<file path="src/rtl/approx_mult_pipe.sv">
// Two-stage pipelined unsigned approximate multiplier with valid/ready handshake.
// Define APPROX_ERR_STAT_EN to add error statistics ports (stat_clr, stat_cnt, stat_err).
module approx_mult_pipe #(
  parameter int unsigned W = 8,
  parameter int unsigned L = 6
) (
  input  logic           clk,
  input  logic           rst,
  input  logic           in_valid,
  output logic           in_ready,
  input  logic [W-1:0]   in_x,
  input  logic [W-1:0]   in_y,
  input  logic           in_exact,
  output logic           out_valid,
  input  logic           out_ready,
  output logic [2*W-1:0] out_z,
  output logic           out_exact
`ifdef APPROX_ERR_STAT_EN
  ,
  input  logic           stat_clr,
  output logic [31:0]    stat_cnt,
  output logic [31:0]    stat_err
`endif
);

  localparam int unsigned ZW = 2 * W;
  localparam logic [ZW-1:0] HiMask = {{W{1'b1}}, {W{1'b0}}};

  logic          s1_valid_q, s1_valid_d;
  logic [ZW-1:0] s1_hi_q, s1_hi_d;
  logic [ZW-1:0] s1_lo_q, s1_lo_d;
  logic          s1_exact_q, s1_exact_d;
  logic          s2_valid_q, s2_valid_d;
  logic [ZW-1:0] s2_z_q, s2_z_d;
  logic          s2_exact_q, s2_exact_d;

  logic          s1_adv, s1_load, s2_load;
  logic [W-1:0]  x_hi, x_lo, x_sh;
  logic [ZW-1:0] y_ext, hi_prod, lo_exact, lo_approx, row_e, row_o;

  // Low rows: truncated below column W, rows paired 2k/2k+1 and merged with OR.
  always_comb begin
    y_ext = ZW'(in_y);
    x_hi  = in_x >> L;
    for (int i = 0; i < int'(W); i++) begin
      x_lo[i] = (i < int'(L)) ? in_x[i] : 1'b0;
    end
    hi_prod   = (y_ext * ZW'(x_hi)) << L;
    lo_exact  = y_ext * ZW'(x_lo);
    lo_approx = '0;
    x_sh      = '0;
    row_e     = '0;
    row_o     = '0;
    for (int k = 0; k < int'(L / 2); k++) begin
      x_sh      = in_x >> (2 * k);
      row_e     = x_sh[0] ? (y_ext << (2 * k)) : '0;
      row_o     = x_sh[1] ? (y_ext << (2 * k + 1)) : '0;
      lo_approx = lo_approx + ((row_e | row_o) & HiMask);
    end
  end

  always_comb begin
    s1_adv   = !s2_valid_q | out_ready;
    in_ready = !s1_valid_q | s1_adv;
    s1_load  = in_valid & in_ready;
    s2_load  = s1_valid_q & s1_adv;

    s1_valid_d = s1_load | (s1_valid_q & !s1_adv);
    s1_hi_d    = s1_load ? hi_prod : s1_hi_q;
    s1_lo_d    = s1_load ? (in_exact ? lo_exact : lo_approx) : s1_lo_q;
    s1_exact_d = s1_load ? in_exact : s1_exact_q;

    s2_valid_d = s2_load | (s2_valid_q & !out_ready);
    s2_z_d     = s2_load ? (s1_hi_q + s1_lo_q) : s2_z_q;
    s2_exact_d = s2_load ? s1_exact_q : s2_exact_q;
  end

  always_ff @(posedge clk) begin
    if (rst) begin
      s1_valid_q <= 1'b0;
      s1_hi_q    <= '0;
      s1_lo_q    <= '0;
      s1_exact_q <= 1'b0;
      s2_valid_q <= 1'b0;
      s2_z_q     <= '0;
      s2_exact_q <= 1'b0;
    end else begin
      s1_valid_q <= s1_valid_d;
      s1_hi_q    <= s1_hi_d;
      s1_lo_q    <= s1_lo_d;
      s1_exact_q <= s1_exact_d;
      s2_valid_q <= s2_valid_d;
      s2_z_q     <= s2_z_d;
      s2_exact_q <= s2_exact_d;
    end
  end

  assign out_valid = s2_valid_q;
  assign out_z     = s2_z_q;
  assign out_exact = s2_exact_q;

`ifdef APPROX_ERR_STAT_EN
  // The exact low-row sum travels alongside so S2 can hold the exact product.
  logic [ZW-1:0] s1_lo_ex_q, s1_lo_ex_d;
  logic [ZW-1:0] s2_zx_q, s2_zx_d;
  logic [31:0]   stat_cnt_q, stat_cnt_d, stat_err_q, stat_err_d;
  logic [ZW-1:0] err_diff;
  logic [64:0]   err_sum;
  logic          stat_upd;

  always_comb begin
    s1_lo_ex_d = s1_load ? lo_exact : s1_lo_ex_q;
    s2_zx_d    = s2_load ? (s1_hi_q + s1_lo_ex_q) : s2_zx_q;
    stat_upd   = s2_valid_q & out_ready & !s2_exact_q;
    err_diff   = s2_zx_q - s2_z_q;
    err_sum    = 65'(stat_err_q) + 65'(err_diff);
    stat_cnt_d = stat_cnt_q;
    stat_err_d = stat_err_q;
    if (stat_clr) begin
      stat_cnt_d = '0;
      stat_err_d = '0;
    end else if (stat_upd) begin
      stat_cnt_d = stat_cnt_q + 32'd1;
      stat_err_d = (err_sum > 65'h0_FFFF_FFFF) ? 32'hFFFF_FFFF : err_sum[31:0];
    end
  end

  always_ff @(posedge clk) begin
    if (rst) begin
      s1_lo_ex_q <= '0;
      s2_zx_q    <= '0;
      stat_cnt_q <= '0;
      stat_err_q <= '0;
    end else begin
      s1_lo_ex_q <= s1_lo_ex_d;
      s2_zx_q    <= s2_zx_d;
      stat_cnt_q <= stat_cnt_d;
      stat_err_q <= stat_err_d;
    end
  end

  assign stat_cnt = stat_cnt_q;
  assign stat_err = stat_err_q;
`endif

endmodule

</file>
<file path="config.mk">
export PLATFORM = asap7
export DESIGN_NAME = approx_mult_pipe
export DESIGN_NICKNAME = d
export VERILOG_FILES = /design/src/rtl/approx_mult_pipe.sv
export SDC_FILE = /design/constraint.sdc
export NUM_CORES = 1
export LEC_CHECK = 0
export BUFFER_PORTS_ARGS = -buffer_cell BUFx2_ASAP7_75t_R
export CAP_MARGIN = 20
export CELL_PAD_IN_SITES_DETAIL_PLACEMENT = 1
export CELL_PAD_IN_SITES_GLOBAL_PLACEMENT = 1
export CORE_ASPECT_RATIO = 0.8
export CORE_UTILIZATION = 40
export CORNER = WC
export CTS_CLUSTER_DIAMETER = 50
export CTS_CLUSTER_SIZE = 10
export DETAILED_ROUTE_END_ITERATION = 8
export PLACE_DENSITY_LB_ADDON = 0.1
export SKIP_LAST_GASP = 1
export SLEW_MARGIN = 20
export SYNTH_ARGS = -nofsm -noshare
export SYNTH_HDL_FRONTEND = slang
export SYNTH_SLANG_ARGS = --single-unit
export TNS_END_PERCENT = 100
</file>
<file path="constraint.sdc">
# times in ps, capacitances in fF
create_clock -name clk -period 1340 [get_ports clk]
set_clock_uncertainty 20 [all_clocks]
set_input_delay 268 -clock clk [delete_from_list [all_inputs] [get_ports clk]]
set_output_delay 268 -clock clk [all_outputs]
set_load 1 [all_outputs]
</file>
==> impl_metrics.toml, run 1 <==
[yosys]
yosys_most_used_dff = "DFFHQNx1"
synth.most_common_cell = "INVx1"
yosys-top-cells-area = "DFFHQNx1, FAx1, NAND2x1"
netlist_area_um2 = 59.6
yosys.area.top_type = "DFFHQNx1"
ys_ff_latch = 44
syn_nets = 549
ys_types = 34
async_reset_ff_share_pct = 0
yosys-top-cells-count = "INVx1, BUFx2, NAND2x1"
synth.yosys.warnings = 1
yosysTopAreaCellShare_pct = 21.5
syn_inst = 495
syn_avg_cell_area_um2 = 0.120
yosysSeqAreaShare_pct = 21.5

[clock_network]
root_buffer = "BUFx4"
hold_buffers = 0
clk_pin_slew_worst_paths_ps = 38
h-tree-depth = 2
cts_made_buffers = 5
cts.repair.resized = 0
clock_latency_ps = 82
cts.sinks = 44
cts_setup_buffers = 0
cts_buffer_depth = 2
cts_tree = "done"

[timing]
holdWs_ps = 65.9
clock.fmax_mhz = 908
slew_headroom_pct = 44.5
post-route-min-period_ps = 1101
fin_tns_setup_ps = 0
hold_viol = 0
setup_violations = 0
fin_crit_sh_pct = 82.2
final-max-slew-violation-count = 0
rsz0062_at_grt = "false"
worstMarginPinSlew_ps = 178

[detailed_routing]
wl_m3_um = 525
drc = 0
m2Wirelength_um = 475
wire_per_inst_um = 1.91
vias_per_cell = 6.48
wirelength_mm = 1.08
drt_iter0_markers = 80
num_vias = 3652
route.m4.wl_um = 45
ant_nets = 0
first_pass_iters = 4

[floorplan]
dieHeight_um = 12.9
core.rowCount = 40
die_w_um = 15.6
die_area_um2 = 202
initial_core_util_pct = 40.5
coreArea_um2 = 147
pin_count = 40

[grt]
grt_overflow = 0
top_usage_layer = "M2"
grt_pass1_wl_mm = 1.77
grt_max_degree = 35
grt_use_m3_pct = 13.9
grtUsagem2_pct = 15.8
grt_pass1_vias = 3690
grt_util_m4_pct = 1.79
grt_use_total_pct = 6.76

[critical_path]
crit_fanout = 10
cp_slowest_cell = "FAx1"
required_ps = 1382
end_kind = "flop"
worst_r2r_startpoint = "s1_lo_q[6]$_SDFFE_PP0P_"
arrival_ps = 1143
critPathBufInv = 1
regToRegSetupSlack_ps = 633
critPathLaunchType = "input port"
slowest_delay_ps = 104
cp_cell_sequence = "BUFx2 -> AND2x2 -> FAx1 -> XOR2x2 -> FAx1 -> FAx1 -> FAx1 -> MAJx2 -> OA221x2 -> OR3x1 -> OAI21x1 -> AO22x1 -> AO22x2 -> XNOR2x1 -> OA211x2"
rr_worst_depth = 15
crit_top_cell = "FAx1"
reg2reg_to = "out_z[14]$_SDFFE_PP0P_"
crit_type = "input port to flop"
path_depth = 15
cp-startpoint = "in_y[4]"
critPathCapture = "s1_lo_q[12]$_SDFFE_PP0P_"
cp_top_family = "adder cells"

[placement]
dp_hpwl_um = 869
portBuffers = 39
gp_congestion = 0.525

[min_path]
hp-class = "flop to flop"

[power_and_ir_drop]
ir_drop_v = 0.000565
switching_power_mw = 0.0398
p_int_mw = 0.0747
comb_power_share_pct = 54.0
p_per_area_nw_per_um2 = 1890
p_sw_share_pct = 34.6
p_clk_share_pct = 14.8
leakage_nw = 641
seqPwrFrac_pct = 31.2

[finish]
seqCellArea_um2 = 12.8
nets = 537
drive_gt1_share_pct = 44.0
multi_input_area_um2 = 38.7
fill_cells = 950
syn_to_final_growth_pct = 2.28
n_antenna_cell = 0

[status]
status = "completed"

[run]
cap_violations = 0
[power groups by stage]
| stage | clock network (mW) | logic [mW] | registers [mW] |
|---|---|---|---|
| finish | 0.0171 | 0.0621 | 0.0359 |
| global route | 0.0184 | 0.0657 | 0.0361 |
| CTS | 0.0175 | 0.0627 | 0.0359 |
| detailed placement | 0 | 0.0626 | 0.0371 |
| global placement | 0 | 0.0623 | 0.0371 |
| floorplan | 0 | 0.0582 | 0.0369 |
[layout make-up]
| cell class | instances | share of cell area, % |
|---|---|---|
| clock buffers | 8 | 1.27 |
| inverters | 69 | 4.95 |
| multi-input cells | 318 | 63.4 |
| flip-flops and latches | 44 | 21.1 |
| well taps | 80 | 3.83 |
| repair buffers | 45 | 5.48 |
[registers in the layout, summed over array words and instances (netlist names)]
name        flops
out_z          16
s1_lo_q        14
out_valid       1
out_exact       1
s1_hi_q        10
s1_exact_q      1
s1_valid_q      1
[layer usage]
metal	vias up	share of wire [%]
M7	-	0
M6	0	0
M5	0	2.6
M4	32	4.2
M3	105	49
M2	2086	44
M1	1429	-
[worst reg2reg max path: stages, from the launching register on]
cell and delay, ps:
DFFHQNx1 101, NOR2x1 34, FAx1 35, INVx1 27, FAx1 34, INVx1 27, FAx1 35, INVx1 30
FAx1 50, MAJx2 50, MAJx2 34, INVx1 16, FAx1 60, XOR2x2 56, OR3x1 43, OA211x2 54
[cell families (layout without fill, tap and decap cells)]
| logic type | after synthesis | count (layout) | share of synthesized area, % |
|---|---|---|---|
| compound gates | 80 | 80 | 15.8 |
| xor+xnor | 47 | 47 | 12.8 |
| flops | 44 | 44 | 21.5 |
| fa+ha+maj | 49 | 49 | 14.8 |
| simple gates | 142 | 142 | 21.4 |
| buf+inv | 133 | 122 | 13.6 |
[worst min path at each step]
stage | startpoint | end | slack [ps] | cells after the start
global placement | s1_lo_q[9]$_SDFFE_PP0P_ | s1_lo_q[9]$_SDFFE_PP0P_ | 66 | 1
CTS | s1_lo_q[9]$_SDFFE_PP0P_ | s1_lo_q[9]$_SDFFE_PP0P_ | 67 | 1
detailed placement | s1_lo_q[9]$_SDFFE_PP0P_ | s1_lo_q[9]$_SDFFE_PP0P_ | 66 | 1
floorplan | s1_lo_q[8]$_SDFFE_PP0P_ | s1_lo_q[8]$_SDFFE_PP0P_ | 62 | 1
global route | s1_lo_q[9]$_SDFFE_PP0P_ | s1_lo_q[9]$_SDFFE_PP0P_ | 69 | 1
finish | s1_lo_q[9]$_SDFFE_PP0P_ | s1_lo_q[9]$_SDFFE_PP0P_ | 66 | 1
[layout by cell type (no fill, tap or decap), types with 16 or more instances in the layout]
cell type / netlist / routed
NAND2x1: 51 / 51
MAJx2: 16 / 16
BUFx2: 51 / 45
OA211x2: 35 / 35
XNOR2x2: 26 / 26
DFFHQNx1: 44 / 44
FAx1: 33 / 33
INVx1: 69 / 69
AND2x2: 45 / 45
[metrics by stage]
step	area (µm²)	std cells	worst slack [ps]	total power [mW]	utilization (%)
after floorplan	59.6	495	192	0.0951	-
after global placement	60.0	554	164	0.0995	40.8
after detailed placement	60.0	554	137	0.0997	40.8
after CTS	60.7	562	228	0.116	41.3
after global routing	60.9	564	202	0.120	41.5
final	60.9	564	239	0.115	41.5
Note: power is estimated with default switching activity, not from simulation.
==> run 2, diff against run 1 <==
==> constraint.sdc (replaced) <==
# times in ps, capacitances in fF
create_clock -name clk -period 1030 [get_ports clk]
set_clock_uncertainty 20 [all_clocks]
set_input_delay 206 -clock clk [delete_from_list [all_inputs] [get_ports clk]]
set_output_delay 206 -clock clk [all_outputs]
set_load 1 [all_outputs]
==> impl_metrics.toml, run 2 (same netlist as run 1, synthesis figures left out) <==
[finish]
seqCellArea_um2 = 12.8
fin_area_um2 = 64.5
final_core_util_pct = 43.9
final_cell_mix = "BUFx2, INVx1, NAND2x1"
drive_gt1_share_pct = 48.1
nets = 575
multi_input_area_um2 = 39.2
fill_cells = 977
final_cells = 602
largest_reg_flops = 16
syn_to_final_growth_pct = 8.17
n_antenna_cell = 0
final_common_cell = "BUFx2"

[timing]
slew_headroom_pct = 33.6
worstMarginPinSlew_ps = 212
rsz0062_at_grt = "false"
post-route-min-period_ps = 976
fin_crit_sh_pct = 94.8
clock.fmax_mhz = 1020
setup_ws_ps = 53.7
hold_viol = 0
setup_violations = 0
fin_tns_setup_ps = 0
final-max-slew-violation-count = 0
holdWs_ps = 66.8

[floorplan]
initial_core_util_pct = 40.5
coreArea_um2 = 147
pin_count = 40
die_w_um = 15.6
core.rowCount = 40
dieHeight_um = 12.9
die_area_um2 = 202

[status]
status = "completed"

[power_and_ir_drop]
p_per_area_nw_per_um2 = 2420
total_power_mw = 0.156
ir_drop_v = 0.000791
p_int_mw = 0.102
switching_power_mw = 0.0535
comb_power_share_pct = 54.5
leakage_nw = 699
p_sw_share_pct = 34.3
seqPwrFrac_pct = 29.9
p_clk_share_pct = 15.7

[grt]
grt_pass1_vias = 3979
grt_pass1_wl_mm = 1.89
grt_overflow = 0
grt_max_degree = 34
grt_use_total_pct = 7.23

[placement]
portBuffers = 39
gp_congestion = 0.545
pre_cts_slack_ps = -47.7
placed_cells_incl_taps = 592
dpl-instance-area_um2 = 63.4
dp_hpwl_um = 942

[critical_path]
critPathLaunchType = "input port"
end_kind = "flop"
required_ps = 1072
arrival_ps = 1019
crit_type = "input port to flop"
crit_fanout = 5

[detailed_routing]
route.m4.wl_um = 49
vias_per_cell = 6.40
wirelength_mm = 1.14
wire_per_inst_um = 1.90
first_pass_iters = 3
num_vias = 3853
ant_nets = 0
m2Wirelength_um = 521
drt_iter0_markers = 56
wl_m3_um = 550
drc = 0

[clock_network]
cts_tree = "done"
cts_made_buffers = 5
hold_buffers = 0
cts.sinks = 44
clock_latency_ps = 83
cts.repair.resized = 0
cts_buffer_depth = 2
root_buffer = "BUFx4"
h-tree-depth = 2
cts_setup_buffers = 0
clk_pin_slew_worst_paths_ps = 39

[run]
cap_violations = 0

[min_path]
hp-class = "flop to flop"
-- run 2: cell count changes in the layout (fill, tap and decap cells not counted) --
cell | before | now
BUFx2 | 45 | 75
AND2x4 | 2 | 11
BUFx3 | 1 | 7
AND2x2 | 45 | 36
BUFx10 | 0 | 1
INVx3 | 0 | 1
-- run 2: power by group through the flow --
| stage | Clock, mW | Sequential, mW | Combinational, mW |
|---|---|---|---|
| 3_5_place_dp | 0 | 0.0483 | 0.0855 |
| 6_report | 0.0244 | 0.0466 | 0.0850 |
| 5_1_grt | 0.0264 | 0.0468 | 0.0897 |
| 4_1_cts | 0.0249 | 0.0467 | 0.0857 |
| 2_1_floorplan | 0 | 0.0480 | 0.0770 |
| 3_3_place_gp | 0 | 0.0483 | 0.0850 |
-- run 2: path summary, 6_finish.rpt --
path                                              start                        to  slack, ps  cells past startpoint
worst max-delay path                            in_y[5]  s1_lo_q[12]$_SDFFE_PP0P_         54                     17
worst min-delay path            s1_lo_q[8]$_SDFFE_PP0P_   s1_lo_q[8]$_SDFFE_PP0P_         67                      1
worst max register to register  s1_lo_q[6]$_SDFFE_PP0P_    out_z[14]$_SDFFE_PP0P_        309                     15
worst min register to register  s1_lo_q[8]$_SDFFE_PP0P_   s1_lo_q[8]$_SDFFE_PP0P_         67                      1
-- run 2: critical path, stage by stage --
cell     delay [ps]
BUFx2            34
AND2x4           35
FAx1             64
INVx1            32
FAx1             59
INVx1            27
FAx1            135
INVx1            37
FAx1             47
MAJx2            58
OA221x2          50
OR3x1            62
OAI21x1          23
AO22x1           41
AO22x2           36
XNOR2x1          31
OA211x2          40
-- run 2: area by class of cell --
class                           count  share of cell area (%)
Clock buffer                        7                    1.22
Multi-Input combinational cell    318                    60.8
Tap cell                           80                    3.62
Inverter                           69                    4.68
Clock inverter                      1                   0.113
Timing Repair Buffer               83                    9.68
Sequential cell                    44                    19.9
-- run 2: routing by layer --
layer / vias to the layer above / share of wire (%) / global-route usage (%)
M1: 1511 / - / -
M2: 2208 / 46 / 17.7
M3: 104 / 48 / 14.4
M4: 30 / 4.3 / 1.75
M5: 0 / 1.9 / 1.30
M6: 0 / 0 / 0
M7: - / 0 / 0
==> run 3, diff against run 2 <==
--- a/config.mk
+++ b/config.mk
@@ -5,6 +5,7 @@
 export SDC_FILE = /design/constraint.sdc
 export NUM_CORES = 1
 export LEC_CHECK = 0
+export ABC_AREA = 1
 export BUFFER_PORTS_ARGS = -buffer_cell BUFx2_ASAP7_75t_R
 export CAP_MARGIN = 20
 export CELL_PAD_IN_SITES_DETAIL_PLACEMENT = 1
==> impl_metrics.toml, run 3 <==
[critical_path]
critPathBufInv = 2
arrival_ps = 936
crit_fanout = 11
reg2reg_to = "out_z[15]$_SDFFE_PP0P_"
path_depth = 16
crit_top_cell = "AND2x2"
end_kind = "flop"
rr_worst_depth = 15
regToRegSetupSlack_ps = 370
cp_cell_sequence = "BUFx2 -> NAND2x2 -> AND2x2 -> NOR2x1 -> XOR2x2 -> FAx1 -> FAx1 -> XNOR2x2 -> INVx1 -> AND2x2 -> AO21x1 -> OAI21x1 -> AND2x2 -> OAI21x1 -> NAND2x1 -> AOI21x1"
critPathCapture = "s1_lo_q[12]$_SDFFE_PP0P_"
cp_slowest_cell = "FAx1"
worst_r2r_startpoint = "s1_lo_q[6]$_SDFFE_PP0P_"
cp-startpoint = "in_x[5]"
required_ps = 1070
critPathLaunchType = "input port"
crit_type = "input port to flop"
cp_top_family = "adder cells"
slowest_delay_ps = 111

[finish]
fill_cells = 956
n_antenna_cell = 0
syn_to_final_growth_pct = 6.31
drive_gt1_share_pct = 35.7
nets = 570
largest_reg_flops = 16
final_cell_mix = "INVx1, AND2x2, BUFx2"
final_common_cell = "INVx1"

[min_path]
hp-class = "flop to flop"

[timing]
fin_crit_sh_pct = 87.0
slew_headroom_pct = 42.1
rsz0062_at_grt = "false"
clock.fmax_mhz = 1120
setup_violations = 0
fin_tns_setup_ps = 0
worstMarginPinSlew_ps = 185
post-route-min-period_ps = 896
setup_ws_ps = 134
hold_viol = 0
final-max-slew-violation-count = 0

[power_and_ir_drop]
p_per_area_nw_per_um2 = 2330
seqPwrFrac_pct = 32.6
comb_power_share_pct = 51.4
p_clk_share_pct = 16.0
switching_power_mw = 0.0539
ir_drop_v = 0.000633
p_int_mw = 0.0889
p_sw_share_pct = 37.6
total_power_mw = 0.143
leakage_nw = 654

[placement]
portBuffers = 39
pre_cts_slack_ps = 42.7
dp_hpwl_um = 887
gp_congestion = 0.535

[floorplan]
coreArea_um2 = 141
core.rowCount = 39
initial_core_util_pct = 41.0
die_w_um = 15.4
die_area_um2 = 197
pin_count = 40
dieHeight_um = 12.8

[yosys]
async_reset_ff_share_pct = 0
synth.yosys.warnings = 1
syn_avg_cell_area_um2 = 0.116
ys_ff_latch = 44
yosys-top-cells-area = "DFFHQNx1, FAx1, AND2x2"
yosysSeqAreaShare_pct = 22.2
ys_types = 30
netlist_area_um2 = 57.8
syn_nets = 552
yosys_most_used_dff = "DFFHQNx1"
synth.most_common_cell = "INVx1"
yosysTopAreaCellShare_pct = 22.2
yosys-top-cells-count = "INVx1, AND2x2, DFFHQNx1"
yosys.area.top_type = "DFFHQNx1"
syn_inst = 498

[clock_network]
cts_made_buffers = 5
clock_latency_ps = 81
cts_setup_buffers = 0
hold_buffers = 0
cts.repair.resized = 0
clk_pin_slew_worst_paths_ps = 38
cts.sinks = 44
h-tree-depth = 2
root_buffer = "BUFx4"
cts_tree = "done"
cts_buffer_depth = 2

[grt]
grt_pass1_wl_mm = 1.77
grt_use_total_pct = 6.77
grt_max_degree = 24
grt_pass1_vias = 3736
grt_overflow = 0

[detailed_routing]
wirelength_mm = 1.04
num_vias = 3744
wire_per_inst_um = 1.75
wl_m3_um = 497
route.m4.wl_um = 51
drc = 0
first_pass_iters = 4
vias_per_cell = 6.30
m2Wirelength_um = 476
drt_iter0_markers = 80
ant_nets = 0

[run]
cap_violations = 0

[status]
status = "completed"
[run 3: layout make-up]
class	instances	area (µm²)	share of cell area, %
Sequential cell	44	12.8	20.9
Timing Repair Buffer	44	3.21	5.22
Tap cell	78	2.27	3.70
Inverter	92	4.05	6.60
Clock buffer	7	0.787	1.28
Multi-Input combinational cell	329	38.3	62.3
[run 3: cells by family after synthesis]
| logic type | share of synthesized area, % |
|---|---|
| AND/OR/NAND/NOR | 21.0 |
| AO/OA/AOI/OAI | 23.7 |
| buffers and inverters | 11.6 |
| flip-flops | 22.2 |
| adder cells (fa/ha/maj) | 12.3 |
| XOR/XNOR | 9.21 |
[run 3: how the worst min path moves through the flow]
| stage | from | endpoint | slack (ps) | cells past startpoint |
|---|---|---|---|---|
| floorplan | out_exact$_SDFFE_PP0P_ | out_exact$_SDFFE_PP0P_ | 56 | 1 |
| global placement | out_z[13]$_SDFFE_PP0P_ | out_z[13]$_SDFFE_PP0P_ | 58 | 1 |
| detailed placement | out_z[13]$_SDFFE_PP0P_ | out_z[13]$_SDFFE_PP0P_ | 59 | 1 |
| CTS | out_z[13]$_SDFFE_PP0P_ | out_z[13]$_SDFFE_PP0P_ | 59 | 1 |
| global route | out_z[13]$_SDFFE_PP0P_ | out_z[13]$_SDFFE_PP0P_ | 60 | 1 |
| finish | out_z[13]$_SDFFE_PP0P_ | out_z[13]$_SDFFE_PP0P_ | 57 | 1 |
[run 3: metal layers]
metal  up-vias  GRT usage [%]  share of wire (%)
M1        1493              -                  -
M7           -              0                  0
M4          28           1.87                4.9
M3         103           13.2                 48
M6           0              0                  0
M5           0           1.01                1.5
M2        2120           16.8                 46
[run 3: through the flow]
step           area, µm²  std cells  hold slack [ps]  util, %
2_1_floorplan       57.8        498             55.6        -
3_3_place_gp        60.6        587             58.0     43.0
3_5_place_dp        60.6        587             58.8     43.0
4_1_cts             61.4        594             58.8     43.6
5_1_grt             61.4        594             60.5     43.6
6_report            61.4        594             57.4     43.6
[run 3: power groups by stage]
stage / clock [mW] / combinational (mW) / sequential [mW]
6_report: 0.0230 / 0.0737 / 0.0467
5_1_grt: 0.0246 / 0.0786 / 0.0469
4_1_cts: 0.0237 / 0.0748 / 0.0468
3_5_place_dp: 0 / 0.0746 / 0.0484
3_3_place_gp: 0 / 0.0741 / 0.0484
2_1_floorplan: 0 / 0.0670 / 0.0481
